This design was run with modified .lib files in place of the original ASAP7 PDK's. Gate delays, capacitances and power were changed (see the excerpt below), so these are not the results of the original ASAP7. The PDK's .lef, .gds and wire RC files are unchanged.

<file path="src/rtl/seg7_pkg.sv">
// Shared constants and types for the 7-segment loop-back monitor.
// Segment patterns are active low, bit order {g,f,e,d,c,b,a}.
package seg7_pkg;

    localparam logic [6:0] SEG_0     = 7'b1000000;
    localparam logic [6:0] SEG_1     = 7'b1111001;
    localparam logic [6:0] SEG_2     = 7'b0100100;
    localparam logic [6:0] SEG_3     = 7'b0110000;
    localparam logic [6:0] SEG_4     = 7'b0011001;
    localparam logic [6:0] SEG_5     = 7'b0010010;
    localparam logic [6:0] SEG_6     = 7'b0000010;
    localparam logic [6:0] SEG_7     = 7'b1111000;
    localparam logic [6:0] SEG_8     = 7'b0000000;
    localparam logic [6:0] SEG_9     = 7'b0010000;
    localparam logic [6:0] SEG_BLANK = 7'b1111111;

    localparam int NUM_DIGITS = 4;

    localparam int ERR_SEG   = 0;
    localparam int ERR_AN    = 1;
    localparam int ERR_RANGE = 2;

    typedef enum logic [1:0] {
        IDLE    = 2'd0,
        COLLECT = 2'd1,
        PUBLISH = 2'd2
    } state_t;

endpackage

</file>
<file path="src/rtl/seg7_pattern_decode.sv">
// Combinational active-low segment pattern to BCD decoder.
// Blank decodes to 0; unknown patterns report !ok_o and digit 0.
module seg7_pattern_decode
    import seg7_pkg::*;
(
    input  logic [6:0] pattern_i,
    output logic       ok_o,
    output logic [3:0] digit_o
);

    always_comb begin
        ok_o    = 1'b1;
        digit_o = 4'd0;
        case (pattern_i)
            SEG_0:     digit_o = 4'd0;
            SEG_1:     digit_o = 4'd1;
            SEG_2:     digit_o = 4'd2;
            SEG_3:     digit_o = 4'd3;
            SEG_4:     digit_o = 4'd4;
            SEG_5:     digit_o = 4'd5;
            SEG_6:     digit_o = 4'd6;
            SEG_7:     digit_o = 4'd7;
            SEG_8:     digit_o = 4'd8;
            SEG_9:     digit_o = 4'd9;
            SEG_BLANK: digit_o = 4'd0;
            default:   ok_o    = 1'b0;
        endcase
    end

endmodule

</file>
<file path="src/rtl/seg7_scan_decoder.sv">
// Loop-back monitor for the multiplexed 4-digit display bus: debounces each
// digit dwell, decodes it, and publishes the reassembled value per full scan.
module seg7_scan_decoder
    import seg7_pkg::*;
#(
    parameter int SETTLE  = 4,
    parameter int TIMEOUT = 65536
) (
    input  logic        clk,
    input  logic        rst_n,
    input  logic [6:0]  seg,
    input  logic [3:0]  an,
    input  logic        dp,
    output logic [7:0]  value,
    output logic [15:0] digits,
    output logic        valid,
    output logic        frame_done,
    output logic [2:0]  err
);

    localparam int TW = $clog2(TIMEOUT + 1);

    logic [6:0]    seg_q;
    logic [3:0]    an_q;
    logic [10:0]   sample;
    logic [10:0]   prev_q;
    logic [7:0]    stab_q, stab_d;
    logic [TW-1:0] tmo_q, tmo_d;
    state_t        state_q, state_d;
    logic [3:0]    dreg_q [NUM_DIGITS];
    logic [3:0]    mask_q, mask_d;
    logic [1:0]    acc_q, acc_d;

    logic [7:0]    value_q;
    logic [15:0]   digits_q;
    logic          valid_q, frame_done_q;
    logic [2:0]    err_q;

    logic          capture_w, cap_event, cap_digit, cap_conflict, cap_bad_seg;
    logic [3:0]    cap_an, cap_onehot;
    logic [6:0]    cap_seg;
    logic [2:0]    zero_cnt;
    logic [1:0]    zero_idx;
    logic          seg_ok;
    logic [3:0]    seg_digit;
    logic          publish_w, abort_w, range_w;
    logic [9:0]    sum_w;
    logic [2:0]    err_pub;

    logic unused_dp;
    assign unused_dp = dp;

    // Idle bus values on reset so the debouncer never captures a phantom dwell.
    always_ff @(posedge clk or negedge rst_n) begin
        if (!rst_n) begin
            seg_q  <= SEG_BLANK;
            an_q   <= 4'hF;
            prev_q <= {4'hF, SEG_BLANK};
            stab_q <= 8'd0;
        end else begin
            seg_q  <= seg;
            an_q   <= an;
            prev_q <= sample;
            stab_q <= stab_d;
        end
    end

    assign sample = {an_q, seg_q};

    always_comb begin
        if (sample != prev_q)
            stab_d = 8'd0;
        else if (stab_q == 8'(SETTLE))
            stab_d = stab_q;
        else
            stab_d = stab_q + 8'd1;
    end

    // prev_q holds the settled pattern whenever the count sits at SETTLE-1.
    assign capture_w = (stab_q == 8'(SETTLE - 1));
    assign cap_an    = prev_q[10:7];
    assign cap_seg   = prev_q[6:0];

    always_comb begin
        zero_cnt = 3'd0;
        zero_idx = 2'd0;
        for (int i = 0; i < NUM_DIGITS; i++) begin
            if (!cap_an[i]) begin
                zero_cnt = zero_cnt + 3'd1;
                zero_idx = 2'(i);
            end
        end
    end

    seg7_pattern_decode u_decode (
        .pattern_i (cap_seg),
        .ok_o      (seg_ok),
        .digit_o   (seg_digit)
    );

    assign cap_event    = capture_w && (zero_cnt != 3'd0);
    assign cap_digit    = capture_w && (zero_cnt == 3'd1);
    assign cap_conflict = capture_w && (zero_cnt > 3'd1);
    assign cap_bad_seg  = cap_digit && !seg_ok;
    assign cap_onehot   = cap_digit ? (4'b0001 << zero_idx) : 4'b0000;

    always_ff @(posedge clk or negedge rst_n) begin
        if (!rst_n)
            state_q <= IDLE;
        else
            state_q <= state_d;
    end

    always_comb begin
        state_d = state_q;
        case (state_q)
            IDLE:    if (cap_event) state_d = COLLECT;
            COLLECT: begin
                if (cap_event && (mask_d == 4'hF))
                    state_d = PUBLISH;
                else if (abort_w)
                    state_d = IDLE;
            end
            PUBLISH: state_d = cap_event ? COLLECT : IDLE;
            default: state_d = IDLE;
        endcase
    end

    always_comb begin
        publish_w = 1'b0;
        abort_w   = 1'b0;
        case (state_q)
            PUBLISH: publish_w = 1'b1;
            COLLECT: abort_w   = !cap_event && (tmo_q == TW'(TIMEOUT - 1));
            default: ;
        endcase
    end

    // A capture in the publish cycle starts the next frame from a clean mask.
    always_comb begin
        mask_d = ((publish_w || abort_w) ? 4'b0000 : mask_q) | cap_onehot;
        acc_d  = ((publish_w || abort_w) ? 2'b00 : acc_q) | {cap_conflict, cap_bad_seg};
        tmo_d  = (cap_event || state_q != COLLECT) ? '0 : tmo_q + TW'(1);
    end

    always_ff @(posedge clk or negedge rst_n) begin
        if (!rst_n) begin
            mask_q <= 4'b0000;
            acc_q  <= 2'b00;
            tmo_q  <= '0;
        end else begin
            mask_q <= mask_d;
            acc_q  <= acc_d;
            tmo_q  <= tmo_d;
        end
    end

    for (genvar gi = 0; gi < NUM_DIGITS; gi++) begin : g_dreg
        always_ff @(posedge clk or negedge rst_n) begin
            if (!rst_n)
                dreg_q[gi] <= 4'd0;
            else if (cap_onehot[gi])
                dreg_q[gi] <= seg_digit;
        end
    end

    assign sum_w   = {6'd0, dreg_q[2]} * 10'd100 + {6'd0, dreg_q[1]} * 10'd10 + {6'd0, dreg_q[0]};
    assign range_w = (dreg_q[3] != 4'd0) || (sum_w > 10'd255);
    always_comb begin
        err_pub            = {1'b0, acc_q};
        err_pub[ERR_RANGE] = range_w;
    end

    always_ff @(posedge clk or negedge rst_n) begin
        if (!rst_n) begin
            value_q      <= 8'd0;
            digits_q     <= 16'd0;
            valid_q      <= 1'b0;
            frame_done_q <= 1'b0;
            err_q        <= 3'd0;
        end else begin
            frame_done_q <= publish_w;
            if (publish_w) begin
                err_q    <= err_pub;
                digits_q <= {dreg_q[3], dreg_q[2], dreg_q[1], dreg_q[0]};
                if (err_pub == 3'd0) begin
                    value_q <= sum_w[7:0];
                    valid_q <= 1'b1;
                end else begin
                    valid_q <= 1'b0;
                end
            end
        end
    end

    assign value      = value_q;
    assign digits     = digits_q;
    assign valid      = valid_q;
    assign frame_done = frame_done_q;
    assign err        = err_q;

endmodule

</file>
<file path="config.mk">
export PLATFORM = asap7
export DESIGN_NAME = seg7_scan_decoder
export DESIGN_NICKNAME = d
export VERILOG_FILES = /design/src/rtl/seg7_pkg.sv /design/src/rtl/seg7_pattern_decode.sv /design/src/rtl/seg7_scan_decoder.sv
export SDC_FILE = /design/constraint.sdc
export NUM_CORES = 1
export LEC_CHECK = 0
export ABC_CLOCK_PERIOD_IN_PS = 670
export BUFFER_PORTS_ARGS = -buffer_cell BUFx2_ASAP7_75t_R
export CELL_PAD_IN_SITES_DETAIL_PLACEMENT = 1
export CELL_PAD_IN_SITES_GLOBAL_PLACEMENT = 2
export CORE_UTILIZATION = 42
export CORNER = WC
export CTS_CLUSTER_DIAMETER = 50
export CTS_CLUSTER_SIZE = 16
export DETAILED_ROUTE_END_ITERATION = 12
export PLACE_DENSITY_LB_ADDON = 0.05
export SYNTH_ARGS = -nofsm -noshare
export SYNTH_HDL_FRONTEND = slang
export SYNTH_SLANG_ARGS = --single-unit
export WC_NLDM_LIB_FILES = /design/modified/asap7sc7p5t_AO_RVT_SS_nldm_211120.lib /design/modified/asap7sc7p5t_INVBUF_RVT_SS_nldm_220122.lib /design/modified/asap7sc7p5t_OA_RVT_SS_nldm_211120.lib /design/modified/asap7sc7p5t_SIMPLE_RVT_SS_nldm_211120.lib /design/modified/asap7sc7p5t_SEQ_RVT_SS_nldm_220123.lib
</file>
<file path="constraint.sdc">
# times in ps, capacitances in fF
create_clock -name clk -period 670 [get_ports clk]
set_input_delay 67 -clock clk [delete_from_list [all_inputs] [get_ports clk]]
set_output_delay 67 -clock clk [all_outputs]
set_load 5 [all_outputs]
</file>
<file path="asap7_excerpts/config.mk">
# From asap7/config.mk (excerpt)
# A value set with ?= is a default, which the design's own settings replace.
export DONT_USE_CELLS          = *x1p*_ASAP7* *xp*_ASAP7*
export DONT_USE_CELLS          += SDF* ICG*
export IO_PLACER_H             ?= M4
export IO_PLACER_V             ?= M5
export MIN_ROUTING_LAYER       ?= M2
export MIN_CLK_ROUTING_LAYER   ?= M4
export MAX_ROUTING_LAYER       ?= M7
</file>
<file path="asap7_excerpts/tech.lef">
# From asap7/lef/asap7_tech_1x_201209.lef (excerpt)
LAYER M2
  TYPE ROUTING ;
  DIRECTION HORIZONTAL ;
  WIDTH 0.018 ;
  PITCH 0.045 0.036 ;
END M2
LAYER M3
  TYPE ROUTING ;
  DIRECTION VERTICAL ;
  PITCH 0.036 ;
  WIDTH 0.018 ;
END M3
LAYER M4
  TYPE ROUTING ;
  DIRECTION HORIZONTAL ;
  PITCH 0.048 ;
  WIDTH 0.024 ;
END M4
LAYER M5
  TYPE ROUTING ;
  DIRECTION VERTICAL ;
  PITCH 0.048 ;
  WIDTH 0.024 ;
END M5
LAYER M6
  TYPE ROUTING ;
  DIRECTION HORIZONTAL ;
  PITCH 0.064 ;
  WIDTH 0.032 ;
END M6
LAYER M7
  TYPE ROUTING ;
  DIRECTION VERTICAL ;
  PITCH 0.064 ;
  WIDTH 0.032 ;
  TYPE ROUTING ;
  DIRECTION VERTICAL ;
END M7
# From asap7/lef/asap7sc7p5t_28_R_1x_220121a.lef (excerpt)
SITE asap7sc7p5t
  CLASS CORE ;
  SIZE 0.054 BY 0.270 ;
END asap7sc7p5t
</file>
<file path="asap7_excerpts/setRC.tcl">
# From asap7/setRC.tcl (excerpt)
# Resistance in kohm and capacitance in fF, per um of wire. Final timing uses extracted values instead.
set_layer_rc -layer M2 -resistance 4.62311E-02 -capacitance 1.84542E-01
set_layer_rc -layer M3 -resistance 3.63251E-02 -capacitance 1.53955E-01
set_layer_rc -layer M4 -resistance 2.03083E-02 -capacitance 1.89434E-01
set_layer_rc -layer M5 -resistance 1.93005E-02 -capacitance 1.71593E-01
set_layer_rc -layer M6 -resistance 1.18619E-02 -capacitance 1.76146E-01
set_layer_rc -layer M7 -resistance 1.25311E-02 -capacitance 1.47030E-01
set_wire_rc -signal -resistance 3.23151E-02 -capacitance 1.73323E-01
set_wire_rc -clock -resistance 5.13971E-02 -capacitance 1.44549E-01
</file>
<file path="asap7_excerpts/modified/cells.lib">
/* modified .lib (not the original values) */
/* An excerpt, not the whole library; the values are the modified ones that the flow read. Cells:
   for some kinds of gate, the type with the most total area after synthesis (run 1). Some cells of
   the worst setup path after synthesis (run 1) are included. Delay tables are given for some arcs
   of that path, cut to the rows and columns near its slews and loads. Where several tables fit an
   arc's edges, the slowest sets its delay; tables that set no delay on this path are left out.
   Further tables are examples, with their first few index points only. Units and nominal
   conditions, the same in each file, are given once. Other cells, attributes and tables are
   omitted. */
/* /design/modified/asap7sc7p5t_AO_RVT_SS_nldm_211120.lib (modified) */
library (asap7sc7p5t_AO_RVT_SS_nldm_211120) {
  delay_model : table_lookup;
  capacitive_load_unit (1,ff);
  leakage_power_unit : "1pW";
  time_unit : "1ps";
  voltage_unit : "1V";
  input_threshold_pct_fall : 50;
  input_threshold_pct_rise : 50;
  nom_voltage : 0.63;
  output_threshold_pct_fall : 50;
  output_threshold_pct_rise : 50;
  slew_lower_threshold_pct_fall : 10;
  slew_lower_threshold_pct_rise : 10;
  slew_upper_threshold_pct_fall : 90;
  slew_upper_threshold_pct_rise : 90;
  lu_table_template (delay_template_7x7_x1) {
    variable_1 : input_net_transition;
    variable_2 : total_output_net_capacitance;
  }
  cell (AO21x1_ASAP7_75t_R) {
    area : 0.08748;
    leakage_power () {
      value : 2696.51;
    }
    pin (Y) {
      direction : output;
      function : "(A1 * A2) + (B)";
    }
    pin (A1) {
      direction : input;
      capacitance : 0.355009;
    }
    pin (A2) {
      direction : input;
      capacitance : 0.364494;
    }
    pin (B) {
      direction : input;
      capacitance : 0.365107;
    }
  }
  cell (AO32x1_ASAP7_75t_R) {
    area : 0.11664;
    pin (Y) {
      direction : output;
      function : "(A1 * A2 * A3) + (B1 * B2)";
      timing () {
        related_pin : "B1";
        timing_sense : positive_unate;
        timing_type : combinational;
        when : "(A1 * A2 * !A3 * B2)";
        cell_fall (delay_template_7x7_x1) {
          index_1 ("10, 20");
          index_2 ("0.72, 1.44");
          values ( \
            "29.6439, 33.2243", \
            "31.4619, 35.0501" \
          );
        }
      }
    }
    pin (A1) {
      direction : input;
      capacitance : 0.322215;
    }
    pin (A2) {
      direction : input;
      capacitance : 0.264169;
    }
    pin (A3) {
      direction : input;
      capacitance : 0.297496;
    }
    pin (B1) {
      direction : input;
      capacitance : 0.28662;
    }
    pin (B2) {
      direction : input;
      capacitance : 0.257435;
    }
  }
}
/* /design/modified/asap7sc7p5t_INVBUF_RVT_SS_nldm_220122.lib (modified) */
library (asap7sc7p5t_INVBUF_RVT_SS_nldm_211120) {
  lu_table_template (delay_template_7x7_x1) {
    variable_1 : input_net_transition;
    variable_2 : total_output_net_capacitance;
  }
  power_lut_template (power_template_7x7_x1) {
    variable_1 : input_transition_time;
    variable_2 : total_output_net_capacitance;
  }
  cell (BUFx2_ASAP7_75t_R) {
    area : 0.0729;
    leakage_power () {
      value : 2923.15;
    }
    pin (Y) {
      direction : output;
      function : "A";
      timing () {
        related_pin : "A";
        timing_sense : positive_unate;
        timing_type : combinational;
        cell_fall (delay_template_7x7_x1) {
          index_1 ("20, 40");
          index_2 ("2.88, 5.76");
          values ( \
            "37.2309, 45.0521", \
            "44.199, 51.9892" \
          );
        }
      }
      internal_power () {
        related_pin : "A";
        rise_power (power_template_7x7_x1) {
          index_1 ("5, 10, 20");
          index_2 ("1.44, 2.88, 5.76");
          values ( \
            "0.072575, 0.0758806, 0.0784676", \
            "0.0715717, 0.0747666, 0.0773811", \
            "0.0693643, 0.0720715, 0.0748318" \
          );
        }
      }
    }
    pin (A) {
      direction : input;
      capacitance : 0.43559;
    }
  }
  cell (INVx1_ASAP7_75t_R) {
    area : 0.04374;
    leakage_power () {
      value : 1180.95;
    }
    pin (Y) {
      direction : output;
      function : "!A";
      timing () {
        related_pin : "A";
        timing_sense : negative_unate;
        timing_type : combinational;
        cell_fall (delay_template_7x7_x1) {
          index_1 ("10, 20, 40");
          index_2 ("1.44, 2.88, 5.76");
          values ( \
            "9.9715, 15.1784, 25.4627", \
            "12.7748, 17.9514, 28.2823", \
            "17.4148, 23.6239, 33.9457" \
          );
        }
      }
    }
    pin (A) {
      direction : input;
      capacitance : 0.54404;
    }
  }
}
/* /design/modified/asap7sc7p5t_OA_RVT_SS_nldm_211120.lib (modified) */
library (asap7sc7p5t_OA_RVT_SS_nldm_211120) {
  lu_table_template (delay_template_7x7_x1) {
    variable_1 : input_net_transition;
    variable_2 : total_output_net_capacitance;
  }
  cell (OA21x2_ASAP7_75t_R) {
    area : 0.10206;
    leakage_power () {
      value : 3818.39;
    }
    pin (Y) {
      direction : output;
      function : "(A1 * B) + (A2 * B)";
    }
    pin (A1) {
      direction : input;
      capacitance : 0.384754;
    }
    pin (A2) {
      direction : input;
      capacitance : 0.407193;
    }
    pin (B) {
      direction : input;
      capacitance : 0.398706;
    }
  }
  cell (OA221x2_ASAP7_75t_R) {
    area : 0.23328;
    pin (Y) {
      direction : output;
      function : "(A1 * B1 * C) + (A1 * B2 * C) + (A2 * B1 * C) + (A2 * B2 * C)";
      timing () {
        related_pin : "A2";
        timing_sense : positive_unate;
        timing_type : combinational;
        when : "(!A1 * B1 * B2 * C)";
        cell_fall (delay_template_7x7_x1) {
          index_1 ("5, 10, 20");
          index_2 ("1.44, 2.88, 5.76");
          values ( \
            "32.2, 35.7488, 41.383", \
            "32.8622, 36.4229, 42.058", \
            "34.3676, 37.9177, 43.5471" \
          );
        }
      }
    }
    pin (A1) {
      direction : input;
      capacitance : 0.602547;
    }
    pin (A2) {
      direction : input;
      capacitance : 0.647023;
    }
    pin (B1) {
      direction : input;
      capacitance : 0.588817;
    }
    pin (B2) {
      direction : input;
      capacitance : 0.63537;
    }
    pin (C) {
      direction : input;
      capacitance : 0.629529;
    }
  }
}
/* /design/modified/asap7sc7p5t_SIMPLE_RVT_SS_nldm_211120.lib (modified) */
library (asap7sc7p5t_SIMPLE_RVT_SS_nldm_211120) {
  lu_table_template (delay_template_7x7_x1) {
    variable_1 : input_net_transition;
    variable_2 : total_output_net_capacitance;
  }
  power_lut_template (power_template_7x7_x1) {
    variable_1 : input_transition_time;
    variable_2 : total_output_net_capacitance;
  }
  cell (AND3x1_ASAP7_75t_R) {
    area : 0.08748;
    leakage_power () {
      value : 1613.35;
    }
    pin (Y) {
      direction : output;
      function : "(A * B * C)";
      timing () {
        related_pin : "A";
        timing_sense : positive_unate;
        timing_type : combinational;
        cell_rise (delay_template_7x7_x1) {
          index_1 ("5, 10");
          index_2 ("0.72, 1.44, 2.88");
          values ( \
            "16.8288, 19.8902, 25.2012", \
            "17.464, 20.5073, 25.8336" \
          );
        }
      }
    }
    pin (A) {
      direction : input;
      capacitance : 0.444421;
    }
    pin (B) {
      direction : input;
      capacitance : 0.414018;
    }
    pin (C) {
      direction : input;
      capacitance : 0.413378;
    }
  }
  cell (FAx1_ASAP7_75t_R) {
    area : 0.20412;
    leakage_power () {
      value : 3190.22;
    }
    pin (CON) {
      direction : output;
      function : "(!A * !B) + (!A * !CI) + (!B * !CI)";
    }
    pin (SN) {
      direction : output;
      function : "(A * B * !CI) + (A * !B * CI) + (!A * B * CI) + (!A * !B * !CI)";
    }
    pin (A) {
      direction : input;
      capacitance : 1.68142;
    }
    pin (B) {
      direction : input;
      capacitance : 1.83977;
    }
    pin (CI) {
      direction : input;
      capacitance : 1.3961;
    }
  }
  cell (MAJx2_ASAP7_75t_R) {
    area : 0.13122;
    pin (Y) {
      direction : output;
      function : "(A * B) + (A * C) + (B * C)";
      timing () {
        related_pin : "A";
        timing_sense : positive_unate;
        timing_type : combinational;
        when : "(B * !C)";
        cell_fall (delay_template_7x7_x1) {
          index_1 ("20, 40");
          index_2 ("1.44, 2.88, 5.76");
          values ( \
            "29.4152, 33.1218, 39.1533", \
            "33.6418, 37.2943, 43.3227" \
          );
        }
      }
    }
    pin (A) {
      direction : input;
      capacitance : 0.55588;
    }
    pin (B) {
      direction : input;
      capacitance : 1.04623;
    }
    pin (C) {
      direction : input;
      capacitance : 0.882621;
    }
  }
  cell (NAND2x1_ASAP7_75t_R) {
    area : 0.08748;
    leakage_power () {
      value : 1162.69;
    }
    pin (Y) {
      direction : output;
      function : "(!A) + (!B)";
      internal_power () {
        related_pin : "B";
        rise_power (power_template_7x7_x1) {
          index_1 ("5, 10, 20");
          index_2 ("0.72, 1.44");
          values ( \
            "0.0944487, 0.097403", \
            "0.0905697, 0.0942688", \
            "0.0875576, 0.0895529" \
          );
        }
      }
    }
    pin (A) {
      direction : input;
      capacitance : 0.841658;
    }
    pin (B) {
      direction : input;
      capacitance : 0.841244;
    }
  }
  cell (NAND3x1_ASAP7_75t_R) {
    area : 0.16038;
    pin (Y) {
      direction : output;
      function : "(!A) + (!B) + (!C)";
      timing () {
        related_pin : "A";
        timing_sense : negative_unate;
        timing_type : combinational;
        cell_rise (delay_template_7x7_x1) {
          index_1 ("20, 40");
          index_2 ("2.88, 5.76");
          values ( \
            "25.836, 40.176", \
            "31.2324, 45.8027" \
          );
        }
      }
    }
    pin (A) {
      direction : input;
      capacitance : 1.09682;
    }
    pin (B) {
      direction : input;
      capacitance : 1.06571;
    }
    pin (C) {
      direction : input;
      capacitance : 1.01854;
    }
  }
  cell (NOR2x1_ASAP7_75t_R) {
    area : 0.08748;
    leakage_power () {
      value : 1717.71;
    }
    pin (Y) {
      direction : output;
      function : "(!A * !B)";
      timing () {
        related_pin : "A";
        timing_sense : negative_unate;
        timing_type : combinational;
        cell_rise (delay_template_7x7_x1) {
          index_1 ("5, 10, 20");
          index_2 ("0.72, 1.44, 2.88");
          values ( \
            "7.53014, 10.0412, 15.0085", \
            "8.41147, 10.9412, 15.9289", \
            "9.93719, 12.4858, 17.5038" \
          );
        }
      }
    }
    pin (A) {
      direction : input;
      capacitance : 0.977813;
    }
    pin (B) {
      direction : input;
      capacitance : 0.99388;
    }
  }
  cell (OR3x1_ASAP7_75t_R) {
    area : 0.08748;
    leakage_power () {
      value : 1454.11;
    }
    pin (Y) {
      direction : output;
      function : "(A) + (B) + (C)";
      timing () {
        related_pin : "C";
        timing_sense : positive_unate;
        timing_type : combinational;
        cell_fall (delay_template_7x7_x1) {
          index_1 ("10, 20");
          index_2 ("0.72, 1.44");
          values ( \
            "30.5554, 34.3708", \
            "31.94, 35.7495" \
          );
        }
      }
    }
    pin (A) {
      direction : input;
      capacitance : 0.483278;
    }
    pin (B) {
      direction : input;
      capacitance : 0.449595;
    }
    pin (C) {
      direction : input;
      capacitance : 0.450053;
    }
  }
  cell (TIEHIx1_ASAP7_75t_R) {
    area : 0.04374;
    leakage_power () {
      value : 1.34294;
    }
    pin (H) {
      direction : output;
      function : "1";
    }
  }
  cell (XNOR2x2_ASAP7_75t_R) {
    area : 0.16038;
    leakage_power () {
      value : 7543.91;
    }
    pin (Y) {
      direction : output;
      function : "(A * B) + (!A * !B)";
    }
    pin (A) {
      direction : input;
      capacitance : 0.685665;
    }
    pin (B) {
      direction : input;
      capacitance : 0.652681;
    }
  }
  cell (XOR2x2_ASAP7_75t_R) {
    area : 0.16038;
    pin (Y) {
      direction : output;
      function : "(A * !B) + (!A * B)";
      timing () {
        related_pin : "B";
        timing_sense : negative_unate;
        timing_type : combinational;
        when : "A";
        cell_rise (delay_template_7x7_x1) {
          index_1 ("10, 20, 40, 80");
          index_2 ("1.44, 2.88");
          values ( \
            "29.3595, 32.8865", \
            "31.4421, 34.9721", \
            "35.3606, 38.8809", \
            "41.2044, 44.7159" \
          );
        }
      }
    }
    pin (A) {
      direction : input;
      capacitance : 0.643914;
    }
    pin (B) {
      direction : input;
      capacitance : 0.684879;
    }
  }
}
/* /design/modified/asap7sc7p5t_SEQ_RVT_SS_nldm_220123.lib (modified) */
library (asap7sc7p5t_SEQ_RVT_SS_nldm_220123) {
  lu_table_template (delay_template_7x7) {
    variable_1 : input_net_transition;
    variable_2 : total_output_net_capacitance;
  }
  power_lut_template (passive_power_template_7x1) {
    variable_1 : input_transition_time;
  }
  cell (DFFASRHQNx1_ASAP7_75t_R) {
    area : 0.37908;
    leakage_power () {
      value : 7728.47;
    }
    pin (QN) {
      direction : output;
      function : "IQN";
      timing () {
        related_pin : "CLK";
        timing_sense : non_unate;
        timing_type : rising_edge;
        cell_fall (delay_template_7x7) {
          index_1 ("5, 10");
          index_2 ("0.72, 1.44");
          values ( \
            "61.0624, 68.1708", \
            "62.4548, 69.5792" \
          );
        }
      }
    }
    pin (CLK) {
      direction : input;
      capacitance : 0.394924;
      internal_power () {
        when : "(!D * !RESETN * !SETN * !QN)";
        rise_power (passive_power_template_7x1) {
          index_1 ("5, 10");
          values ( \
            "0.186796, 0.185412" \
          );
        }
      }
    }
    pin (D) {
      direction : input;
      capacitance : 0.480308;
    }
    pin (RESETN) {
      direction : input;
      capacitance : 0.640663;
    }
    pin (SETN) {
      direction : input;
      capacitance : 0.934033;
    }
    ff (IQN,IQNN) {
      clear : "!SETN";
      clocked_on : "CLK";
      next_state : "!D";
      preset : "!RESETN";
    }
  }
}
</file>
(results with the modified .lib)
Cells and area after synthesis (run 1), for the excerpt's cell types
{"cell": "DFFASRHQNx1", "count": 100, "area_um2": 37.908}
{"cell": "BUFx2", "count": 78, "area_um2": 5.686}
{"cell": "NAND2x1", "count": 48, "area_um2": 4.199}
{"cell": "OA21x2", "count": 41, "area_um2": 4.184}
{"cell": "XNOR2x2", "count": 26, "area_um2": 4.170}
{"cell": "AND3x1", "count": 33, "area_um2": 2.887}
{"cell": "INVx1", "count": 65, "area_um2": 2.843}
{"cell": "AO21x1", "count": 26, "area_um2": 2.274}
{"cell": "OR3x1", "count": 26, "area_um2": 2.274}
{"cell": "XOR2x2", "count": 10, "area_um2": 1.604}
{"cell": "FAx1", "count": 4, "area_um2": 0.816}
{"cell": "OA221x2", "count": 2, "area_um2": 0.467}
{"cell": "NOR2x1", "count": 5, "area_um2": 0.437}
{"cell": "MAJx2", "count": 3, "area_um2": 0.394}
{"cell": "AO32x1", "count": 3, "area_um2": 0.350}
{"cell": "NAND3x1", "count": 2, "area_um2": 0.321}
{"cell": "TIEHIx1", "count": 1, "area_um2": 0.044}
{"cell": "other types (17)", "count": 94, "area_um2": 10.891}
{"cell": "total", "count": 567, "area_um2": 81.750}

Slew, load and delay along the worst setup path after synthesis (run 1)
Ideal clock, no wire load.
{"block": "synth_launch", "path_type": "reg-to-reg", "launch_clk_at_ps": 0.0}
{"cell": "DFFASRHQNx1", "arc": "CLK->QN", "edges": "rise->fall", "in_slew_ps": 0.0, "output_load_fF": 0.44, "arc_delay_ps": 56.9}
{"cell": "BUFx2", "arc": "A->Y", "edges": "fall->fall", "in_slew_ps": 23.7, "output_load_fF": 5.37, "arc_delay_ps": 45.3}
{"cell": "XOR2x2", "arc": "B->Y", "edges": "fall->rise", "in_slew_ps": 33.3, "output_load_fF": 1.39, "arc_delay_ps": 33.9}
{"cell": "FAx1", "arc": "CI->CON", "edges": "rise->fall", "in_slew_ps": 11.8, "output_load_fF": 3.49, "arc_delay_ps": 32.0}
{"cell": "FAx1", "arc": "CON->SN", "edges": "fall->rise", "in_slew_ps": 57.6, "output_load_fF": 0.54, "arc_delay_ps": 20.0}
{"cell": "INVx1", "arc": "A->Y", "edges": "rise->fall", "in_slew_ps": 35.5, "output_load_fF": 1.84, "arc_delay_ps": 18.0}
{"cell": "FAx1", "arc": "B->CON", "edges": "fall->rise", "in_slew_ps": 19.6, "output_load_fF": 2.50, "arc_delay_ps": 39.9}
{"cell": "FAx1", "arc": "CI->CON", "edges": "rise->fall", "in_slew_ps": 69.8, "output_load_fF": 1.24, "arc_delay_ps": 30.7}
{"cell": "MAJx2", "arc": "A->Y", "edges": "fall->fall", "in_slew_ps": 36.4, "output_load_fF": 1.85, "arc_delay_ps": 33.9}
{"cell": "AO32x1", "arc": "B1->Y", "edges": "fall->fall", "in_slew_ps": 14.4, "output_load_fF": 1.10, "arc_delay_ps": 32.4}
{"cell": "OR3x1", "arc": "C->Y", "edges": "fall->fall", "in_slew_ps": 15.2, "output_load_fF": 0.64, "arc_delay_ps": 30.8}
{"cell": "OA221x2", "arc": "A2->Y", "edges": "fall->fall", "in_slew_ps": 12.5, "output_load_fF": 4.38, "arc_delay_ps": 39.7}
{"cell": "NAND3x1", "arc": "A->Y", "edges": "fall->rise", "in_slew_ps": 21.3, "output_load_fF": 4.64, "arc_delay_ps": 34.9}
{"cell": "OA21x2", "arc": "A1->Y", "edges": "rise->rise", "in_slew_ps": 64.7, "output_load_fF": 0.44, "arc_delay_ps": 26.0}
{"cell": "BUFx2", "arc": "A->Y", "edges": "rise->rise", "in_slew_ps": 8.2, "output_load_fF": 0.48, "arc_delay_ps": 21.9}
{"block": "synth_path_end", "arrival_ps": 496.3, "t_required_ps": 644.8, "slack_ps": 148.5}

(results with the modified .lib)
==> impl_metrics.py, run 1 <==
metrics = {
    "die": {
        "die_area_sq_um": 254,
        "ios": 43,
        "num_rows": 51,
        "fp.dieH_um": 16.0,
        "fp.dieW_um": 16.0,
        "coreArea_sq_um": 191,
        "floorplan.initialDensity_pct": 42.8,
    },
    "setup_path": {
        "critPathCaptureType": "register",
        "crit_path_arrival_time_ps": 614,
        "crit-reg2reg-launch": "dreg_q[5]",
        "setup.worst_path.start_class": "register",
        "worst-r2r-setup-slack_ps": 126,
        "crit_path_max_fanout": 10,
        "timing.setup.critical_path_class": "reg2reg",
        "cell_count_of_the_worst_reg_to_reg_path": 11,
        "required_ps": 740,
        "crit-reg2reg-capture": "value[1]",
    },
    "synthesis": {
        "yosys_register_bits": 100,
        "synth_cell_type_count": 34,
        "synth_async_sr_flop_share_pct": 100,
        "synth_compound_area_share_pct": 16.2,
        "synth_fa_ha_area_share_pct": 1.48,
        "synthesized_area_fraction_occupied_by_xor_and_xnor_cells_pct": 7.06,
        "syn-cell-area_sq_um": 81.8,
        "ys_dominant_reg_cell": "DFFASRHQNx1_ASAP7_75t_R",
        "synth_top_cells_by_area": "DFFASRHQNx1_ASAP7_75t_R 46%, BUFx2_ASAP7_75t_R 7.0%, NAND2x1_ASAP7_75t_R 5.1%",
        "syn_avg_cell_area_sq_um": 0.144,
        "syn_inst": 567,
        "synth_area_leader_cell": "DFFASRHQNx1_ASAP7_75t_R",
        "synth.top_cell.area_share_pct": 46.4,
        "ys_seq_area_share_pct": 46.4,
        "synth_comb_area_leader": "simple AND/OR/NAND/NOR gates",
        "ys.warnings.count": 1,
        "synth-simple-area-share_pct": 18.2,
    },
    "timing": {
        "slew_violations": 0,
        "worst_hold_slack_ps": 14.2,
        "post-route-worst-setup-slack_ps": 126,
        "min_period_ps": 544,
        "rsz_0062_raised_after_global_routing": "no",
        "final_min_period_over_clock_period_pct": 81.3,
        "worst_clock_skew_ps": 7.39,
        "fmaxAchievable_ghz": 1.84,
        "final-setup-viol-count": 0,
        "max_slew.worst_pin.slew_ps": 254,
        "timing.max_slew.rel_slack_pct": 20.5,
        "setup_total_negative_slack_ps": 0,
        "finalHoldViolations": 0,
    },
    "routing": {
        "drt-total-wl_um": 1380,
        "ant_nets": 0,
        "detailroute.via_count": 4961,
        "post_detailed_route_via_to_cell_ratio": 6.46,
        "drt_first_pass_iters": 3,
        "dr.first_iter.drc_count": 114,
        "drc": 0,
        "wire_length_per_cell_um": 1.80,
    },
    "final_layout": {
        "synthToLayoutAreaGrowth_pct": 10.0,
        "layout.core_utilization_pct": 47.1,
        "antenna_cells": 0,
        "instances_no_fill": 768,
        "stdcell_area_sq_um": 89.9,
        "nets_final": 679,
        "fillCellCount": 1236,
        "layout-drive-gt1-share_pct": 29.9,
    },
    "clock_tree": {
        "quantity_of_hold_fixing_buffers_added_after_cts": 22,
        "cts.clk_slew.worst_paths_ps": 46,
        "cts.repair_timing.setup_buffer_count": 0,
        "numClockSinks": 100,
        "cts_max_level": 3,
        "cts_resized": 0,
        "tritoncts.num_buffers": 9,
        "ctsLongestPathBuffers": 2,
        "clk-insertion-delay-late_ps": 94,
        "root_buffer": "BUFx4_ASAP7_75t_R",
        "tritoncts_clock_tree": "done",
    },
    "global_route": {
        "grt.total_usage_pct": 7.00,
        "grt.overflow.total": 0,
        "grt_pass1_vias": 4746,
        "grt_first_pass_wirelength_um": 2310,
        "maximum_number_of_pins_on_one_net_before_global_route_repair": 52,
    },
    "placement": {
        "dpl.cell_count": 730,
        "place_hpwl_um": 1000,
        "place_ws_ps": 134,
        "io_buffer_count": 41,
        "gp_congestion": 0.547,
        "placedInstanceArea_sq_um": 86.4,
    },
    "pwr": {
        "power_density_over_the_cells_nw_per_um2": 1640,
        "ir_worst_vdd_uv": 740,
        "leakage_nw": 1550,
        "fin_total_pwr_mw": 0.148,
    },
    "flow_run": {
        "timing.max_cap.violations": 0,
    },
    "outcome": {
        "run_status": "finished, final reports clean",
    },
    "hold_path": {
        "hold_path_class": "in2async",
    },
}
-- routing by layer --
layer  vias to the layer above  GRT usage, %  wire (um)
M2                        2887          16.2        578
M1                        1901             -          -
M5                           0          2.05         29
M4                          26          1.55         78
M7                           -             0          0
M3                         147          14.4        695
M6                           0             0          0
-- state kept, by name, indices dropped and copies added (netlist names) --
name / cells
digits: 16
state_q: 2
frame_done: 1
prev_q: 11
acc_q: 2
value: 8
mask_q: 4
seg_q: 7
an_q: 4
err: 3
tmo_q: 17
stab_q: 8
valid: 1
dreg_q: 16
-- how the worst max path moves through the flow --
stage / startpoint / end / slack, ps / depth (start not counted)
5_1_grt: dreg_q[5] / value[1] / 96 / 11
6_report: dreg_q[5] / value[1] / 126 / 11
2_1_floorplan: dreg_q[10] / value[1] / 149 / 13
3_3_place_gp: dreg_q[5] / value[7] / 136 / 11
3_5_place_dp: dreg_q[5] / value[7] / 134 / 11
4_1_cts: dreg_q[5] / value[1] / 121 / 11
-- cells in the final DEF, fill, tap and decap left out, drive strengths merged, types with 3 or more instances in the layout --
cell type | Yosys | final
OAI21 | 14 | 14
AO211 | 4 | 4
OA21 | 41 | 41
AO32 | 3 | 3
AOI21 | 12 | 12
OR3 | 26 | 26
XNOR2 | 26 | 26
AO21 | 26 | 26
AND5 | 4 | 4
OR4 | 7 | 7
OR2 | 10 | 10
BUF | 80 | 74
AND4 | 11 | 11
XOR2 | 10 | 10
MAJ | 3 | 3
AND3 | 33 | 33
INV | 65 | 69
DFFASRHQN | 100 | 100
FA | 4 | 4
TIEHI | 1 | 100
AND2 | 15 | 15
NOR2 | 5 | 5
OA211 | 5 | 5
NAND2 | 48 | 48
-- power breakdown --
| part | internal [mW] | switching [mW] | leakage (nW) |
|---|---|---|---|
| registers | 0.0729 | 0.00192 | 375 |
| logic | 0.00449 | 0.00738 | 1140 |
| clock network | 0.0141 | 0.0456 | 39.9 |
-- layout make-up --
| cell class | instances | area [sq um] | area share (%) |
|---|---|---|---|
| clock buffers | 10 | 1.04 | 1.15 |
| well taps | 102 | 2.97 | 3.31 |
| flip-flops and latches | 100 | 37.9 | 42.1 |
| clock inverters | 6 | 0.948 | 1.05 |
| tie cells | 100 | 4.37 | 4.86 |
| multi-input cells | 321 | 35.1 | 39.0 |
| repair buffers | 64 | 4.77 | 5.30 |
| inverters | 65 | 2.84 | 3.16 |
-- worst max-delay path, stage by stage (launching register included) --
cell and delay (ps):
DFFASRHQNx1_ASAP7_75t_R 101, INVx1_ASAP7_75t_R 42, FAx1_ASAP7_75t_R 65, INVx1_ASAP7_75t_R 19, FAx1_ASAP7_75t_R 42, FAx1_ASAP7_75t_R 33, MAJx2_ASAP7_75t_R 36, AO32x1_ASAP7_75t_R 34
OR3x1_ASAP7_75t_R 31, OA221x2_ASAP7_75t_R 42, NAND3x1_ASAP7_75t_R 43, OA21x2_ASAP7_75t_R 29
-- cells in the mapped netlist (3+ instances only) --
master,n
OA211x2_ASAP7_75t_R,5
FAx1_ASAP7_75t_R,4
OA21x2_ASAP7_75t_R,41
XOR2x2_ASAP7_75t_R,10
NAND2x1_ASAP7_75t_R,48
AO32x1_ASAP7_75t_R,3
AND4x1_ASAP7_75t_R,11
BUFx2_ASAP7_75t_R,78
OR4x1_ASAP7_75t_R,7
DFFASRHQNx1_ASAP7_75t_R,100
AO21x1_ASAP7_75t_R,26
AND5x1_ASAP7_75t_R,4
AND3x1_ASAP7_75t_R,33
MAJx2_ASAP7_75t_R,3
INVx1_ASAP7_75t_R,65
AND2x2_ASAP7_75t_R,15
XNOR2x2_ASAP7_75t_R,26
OAI21x1_ASAP7_75t_R,14
NOR2x1_ASAP7_75t_R,5
OR2x2_ASAP7_75t_R,10
AOI21x1_ASAP7_75t_R,12
AO211x2_ASAP7_75t_R,4
OR3x1_ASAP7_75t_R,26
-- kinds of logic after synthesis --
kind of cell	after synthesis
buf+inv	145
compound gates	115
xor+xnor	36
fa+ha+maj	7
flops	100
simple gates	163
other cells	1
Note: power is estimated with default switching activity, not from simulation.
==> run 2: changes to the inputs <==
- ABC_CLOCK_PERIOD_IN_PS: 670 -> 560
- clock period: 670 -> 560 ps (I/O delays scaled with it)
(results with the modified .lib)
==> impl_metrics.py, run 2 (synthesized netlist as in run 1, its figures left out) <==
metrics = {
    "routing": {
        "detailroute.via_count": 4917,
        "drt_first_pass_iters": 3,
        "drt-total-wl_um": 1420,
        "post_detailed_route_via_to_cell_ratio": 6.35,
        "ant_nets": 0,
        "wire_length_per_cell_um": 1.83,
        "drc": 0,
        "dr.first_iter.drc_count": 125,
    },
    "placement": {
        "place_hpwl_um": 1040,
        "gp_congestion": 0.548,
        "io_buffer_count": 41,
    },
    "die": {
        "fp.dieW_um": 16.0,
        "fp.dieH_um": 16.0,
        "coreArea_sq_um": 191,
        "floorplan.initialDensity_pct": 42.8,
        "ios": 43,
        "num_rows": 51,
        "die_area_sq_um": 254,
    },
    "setup_path": {
        "crit_path_max_incr_delay_ps": 76,
        "critical-path-slowest-cell": "DFFASRHQNx1_ASAP7_75t_R",
        "cp_num_cells": 11,
        "cp_top_family": "adder cells",
        "timing.setup.critical_path_class": "reg2reg",
        "worst-r2r-setup-slack_ps": 54,
        "cell_count_of_the_worst_reg_to_reg_path": 11,
        "critPathBufInv": 2,
        "cp_cell_sequence": "INVx1 -> FAx1 -> INVx1 -> FAx1 -> FAx1 -> MAJx2 -> AO32x1 -> OR3x1 -> OA221x2 -> NAND3x1 -> OA21x2",
        "critPathCaptureType": "register",
        "crit_top_cell": "FAx1_ASAP7_75t_R",
        "setup.worst_path.end": "value[1]",
        "worstSetupStartpoint": "dreg_q[5]",
        "setup.worst_path.start_class": "register",
        "crit_path_arrival_time_ps": 578,
        "required_ps": 632,
        "crit_path_max_fanout": 10,
        "crit-reg2reg-launch": "dreg_q[5]",
        "crit-reg2reg-capture": "value[1]",
    },
    "clock_tree": {
        "cts.clk_slew.worst_paths_ps": 48,
        "root_buffer": "BUFx4_ASAP7_75t_R",
        "clk-insertion-delay-late_ps": 95,
        "ctsLongestPathBuffers": 2,
        "cts.repair_timing.setup_buffer_count": 0,
        "numClockSinks": 100,
        "cts_max_level": 3,
        "tritoncts.num_buffers": 9,
        "tritoncts_clock_tree": "done",
        "cts_resized": 0,
    },
    "final_layout": {
        "final_cell_mix": "100 x DFFASRHQNx1_ASAP7_75t_R, 100 x TIEHIx1_ASAP7_75t_R, 65 x INVx1_ASAP7_75t_R",
        "fillCellCount": 1223,
        "antenna_cells": 0,
        "layout-drive-gt1-share_pct": 30.5,
        "max_flop_register": "tmo_q",
        "multi_input_area_sq_um": 35.1,
        "number_of_flip_flops_in_the_largest_register": 17,
        "nets_final": 685,
        "synthToLayoutAreaGrowth_pct": 10.7,
        "register_cell_area_after_layout_sq_um": 37.9,
    },
    "global_route": {
        "maximum_number_of_pins_on_one_net_before_global_route_repair": 61,
        "grt.total_usage_pct": 7.17,
        "grt.overflow.total": 0,
        "grt_pass1_vias": 4833,
        "grt_first_pass_wirelength_um": 2350,
    },
    "timing": {
        "min_period_ps": 506,
        "slew_violations": 0,
        "setup_total_negative_slack_ps": 0,
        "max_slew.worst_pin.slew_ps": 256,
        "rsz_0062_raised_after_global_routing": "no",
        "final_min_period_over_clock_period_pct": 90.3,
        "final-setup-viol-count": 0,
        "finalHoldViolations": 0,
        "timing.max_slew.rel_slack_pct": 20.1,
        "worst_clock_skew_ps": 7.84,
        "fmaxAchievable_ghz": 1.98,
        "worst_hold_slack_ps": 2.47,
    },
    "outcome": {
        "run_status": "finished, final reports clean",
    },
    "hold_path": {
        "hold_path_class": "in2async",
    },
    "pwr": {
        "fin_total_pwr_mw": 0.180,
        "leakage_nw": 1580,
        "ir_worst_vdd_uv": 837,
        "power_density_over_the_cells_nw_per_um2": 1990,
    },
    "flow_run": {
        "timing.max_cap.violations": 0,
    },
}
-- run 2: changes by cell type in the layout (fill, tap and decap cells not counted) --
cell / before / now
INVx5_ASAP7_75t_R: 0 / 2
BUFx3_ASAP7_75t_R: 0 / 6
CKINVDCx6p67_ASAP7_75t_R: 0 / 1
BUFx4f_ASAP7_75t_R: 1 / 0
CKINVDCx5p33_ASAP7_75t_R: 2 / 1
INVx2_ASAP7_75t_R: 1 / 0
-- run 2: layout make-up --
type / instances / area share (%)
flip-flops and latches: 100 / 41.9
multi-input cells: 321 / 38.8
repair buffers: 70 / 5.85
tie cells: 100 / 4.83
well taps: 102 / 3.29
inverters: 65 / 3.14
clock inverters: 7 / 1.24
clock buffers: 9 / 1.01
-- run 2: metrics by stage --
stage               util [%]  worst slack, ps  instance area, sq um  instances
global placement        45.5             66.9                  86.9        736
floorplan                  -             38.5                  86.1        666
global route            47.4             28.4                  90.5        774
detailed placement      45.5             59.2                  86.9        736
finish                  47.4             54.2                  90.5        774
CTS                     47.4             46.7                  90.5        774
-- run 2: worst min-delay path by stage --
stage                       to  slack, ps  depth (start not counted)
global route           an_q[2]          4                          3
CTS                    an_q[1]          9                          3
global placement     mask_q[1]         54                          1
detailed placement   mask_q[2]         55                          1
floorplan              an_q[0]         23                          0
finish              digits[15]          2                          1
-- run 2: metal layers --
metal  up-vias  track usage (%)  wire length [um]
M1        1912                -                 -
M2        2853             16.5               597
M3         126             14.9               721
M4          26             1.59                68
M5           0             2.02                31
M6           0                0                 0
M7           -                0                 0
-- run 2: what timing repair did --
action	CTS	global route
hold buffers	22	0
endpoints found under the hold margin	11	0
endpoints found under the setup margin	0	0
-- run 2: power breakdown --
part	internal [mW]	switching (mW)	total, mW	leakage [nW]
Clock	0.0169	0.0576	0.0746	42.5
Combinational	0.00537	0.00883	0.0154	1160
Sequential	0.0871	0.00234	0.0898	375
==> run 3: changes to the inputs <==
- ABC_CLOCK_PERIOD_IN_PS: 560 -> 463
- CORE_UTILIZATION: 42 -> 38
- MAX_ROUTING_LAYER: default -> M5
- clock period: 560 -> 463 ps (I/O delays scaled with it)
(results with the modified .lib)
==> impl_metrics.py, run 3 (synthesized netlist as in run 1, its figures left out) <==
metrics = {
    "timing": {
        "final-setup-viol-count": 5,
        "slew_violations": 0,
        "max_slew.worst_pin.slew_ps": 236,
        "worst_clock_skew_ps": 7.73,
        "rsz_0062_raised_after_global_routing": "yes",
        "fmaxAchievable_ghz": 2.15,
        "finalHoldViolations": 0,
        "min_period_ps": 465,
        "timing.max_slew.rel_slack_pct": 26.2,
        "post-route-worst-setup-slack_ps": -1.88,
        "final_min_period_over_clock_period_pct": 100,
    },
    "final_layout": {
        "number_of_flip_flops_in_the_largest_register": 17,
        "stdcell_area_sq_um": 94.0,
        "layout-drive-gt1-share_pct": 34.4,
        "synthToLayoutAreaGrowth_pct": 15.0,
        "final_cell_mix": "100 x DFFASRHQNx1_ASAP7_75t_R, 100 x TIEHIx1_ASAP7_75t_R, 73 x BUFx2_ASAP7_75t_R",
        "max_flop_register": "tmo_q",
        "nets_final": 720,
        "antenna_cells": 0,
    },
    "die": {
        "ios": 43,
        "coreArea_sq_um": 213,
        "die_area_sq_um": 278,
        "num_rows": 54,
        "fp.dieW_um": 16.7,
        "fp.dieH_um": 16.7,
        "floorplan.initialDensity_pct": 38.3,
    },
    "global_route": {
        "maximum_number_of_pins_on_one_net_before_global_route_repair": 49,
        "grt.total_usage_pct": 8.92,
        "grt_first_pass_wirelength_um": 2490,
        "grt_pass1_vias": 5031,
        "grt.overflow.total": 0,
    },
    "placement": {
        "io_buffer_count": 41,
        "placedInstanceArea_sq_um": 88.7,
        "place_hpwl_um": 1080,
        "gp_congestion": 0.580,
    },
    "clock_tree": {
        "root_buffer": "BUFx4_ASAP7_75t_R",
        "cts_max_level": 3,
        "cts.clk_slew.worst_paths_ps": 46,
        "numClockSinks": 100,
        "tritoncts.num_buffers": 9,
        "clk-insertion-delay-late_ps": 94,
        "ctsLongestPathBuffers": 2,
        "tritoncts_clock_tree": "done",
    },
    "pwr": {
        "fin_total_pwr_mw": 0.218,
        "ir_worst_vdd_uv": 1060,
        "leakage_nw": 1700,
        "power_density_over_the_cells_nw_per_um2": 2320,
    },
    "routing": {
        "detailroute.via_count": 5131,
        "drt_first_pass_iters": 3,
        "wire_length_per_cell_um": 1.85,
        "post_detailed_route_via_to_cell_ratio": 6.30,
        "ant_nets": 0,
        "dr.first_iter.drc_count": 87,
        "drt-total-wl_um": 1510,
        "drc": 0,
    },
    "setup_path": {
        "timing.setup.critical_path_class": "reg2reg",
        "worstSetupStartpoint": "dreg_q[10]",
        "required_ps": 555,
        "crit-reg2reg-launch": "dreg_q[10]",
        "crit_path_arrival_time_ps": 557,
        "critPathCaptureType": "register",
        "setup.worst_path.start_class": "register",
        "crit_path_max_fanout": 7,
    },
    "hold_path": {
        "holdCritStartpoint": "an[2]",
        "hold_path_class": "in2reg",
    },
    "flow_run": {
        "timing.max_cap.violations": 0,
    },
    "outcome": {
        "run_status": "complete, but fails checks",
        "failed_checks": "setup timing",
    },
}
run 3: cell types whose count changed in the layout (fill, tap and decap cells not counted):
cell | previous run | this run
INVx3_ASAP7_75t_R | 1 | 2
BUFx3_ASAP7_75t_R | 6 | 27
NAND3x2_ASAP7_75t_R | 0 | 1
BUFx2_ASAP7_75t_R | 62 | 73
NAND3x1_ASAP7_75t_R | 2 | 1
INVx1_ASAP7_75t_R | 65 | 63
BUFx6f_ASAP7_75t_R | 1 | 3
INVx2_ASAP7_75t_R | 0 | 2
INVx4_ASAP7_75t_R | 2 | 1
OA221x2_ASAP7_75t_R | 2 | 3
run 3: worst paths after layout:
check | to | depth (start not counted) | slack (ps)
max in group asynchronous | stab_q[6] | 3 | 308
setup / recovery | valid | 12 | -2
setup reg to reg | valid | 12 | -2
hold reg to reg | prev_q[8] | 1 | 53
hold / removal | an_q[2] | 3 | 8
min in group asynchronous | err[2] | 2 | 13
run 3: repair_timing:
action                                 CTS  global route
gates cloned                             1             0
endpoints found under the hold margin   12             2
hold buffers                            31             2
pin swaps                                1             2
setup endpoints to repair                8            10
setup buffers                            7             0
gates resized for setup                  1             0
run 3: power breakdown:
group	total, mW	switching [mW]	internal [mW]
Clock	0.0901	0.0697	0.0204
Combinational	0.0195	0.0111	0.00712
Sequential	0.109	0.00279	0.105
Total	0.218	0.0836	0.133
run 3: metal layers:
metal	share of wire, %	wire, um	GRT usage (%)
M7	0	0	-
M6	0	0	-
M5	1.7	25	1.48
M4	3.4	51	1.61
M3	53	798	14.6
M2	42	634	15.5
run 3: area by class of cell:
class,count,area (sq um)
inverters,65,2.87
fillers,1344,119
repair buffers,104,8.22
tie cells,100,4.37
clock inverters,7,1.11
clock buffers,9,0.919
well taps,108,3.15
flip-flops and latches,100,37.9
multi-input cells,322,35.5
run 3: worst max-delay path, stage by stage (launching register included):
cell and delay [ps]:
DFFASRHQNx1_ASAP7_75t_R 78, XOR2x2_ASAP7_75t_R 34, FAx1_ASAP7_75t_R 54, INVx1_ASAP7_75t_R 17
FAx1_ASAP7_75t_R 40, FAx1_ASAP7_75t_R 32, MAJx2_ASAP7_75t_R 34, AO32x1_ASAP7_75t_R 34
OR3x1_ASAP7_75t_R 35, OA221x2_ASAP7_75t_R 41, NAND3x2_ASAP7_75t_R 23, BUFx3_ASAP7_75t_R 32
OAI21x1_ASAP7_75t_R 8
run 3: per-stage QoR:
step	utilization, %	setup TNS [ps]	instances	hold WS (ps)	setup WS [ps]
2_1_floorplan	-	-162	666	13.7	-32.2
3_3_place_gp	41.6	-14.1	758	53.7	-2.53
3_5_place_dp	41.6	-63.2	758	55.4	-8.88
4_1_cts	44.0	-35.6	813	0.763	-6.14
5_1_grt	44.1	-204	815	0.910	-25.3
6_report	44.1	-7.41	815	7.69	-1.88
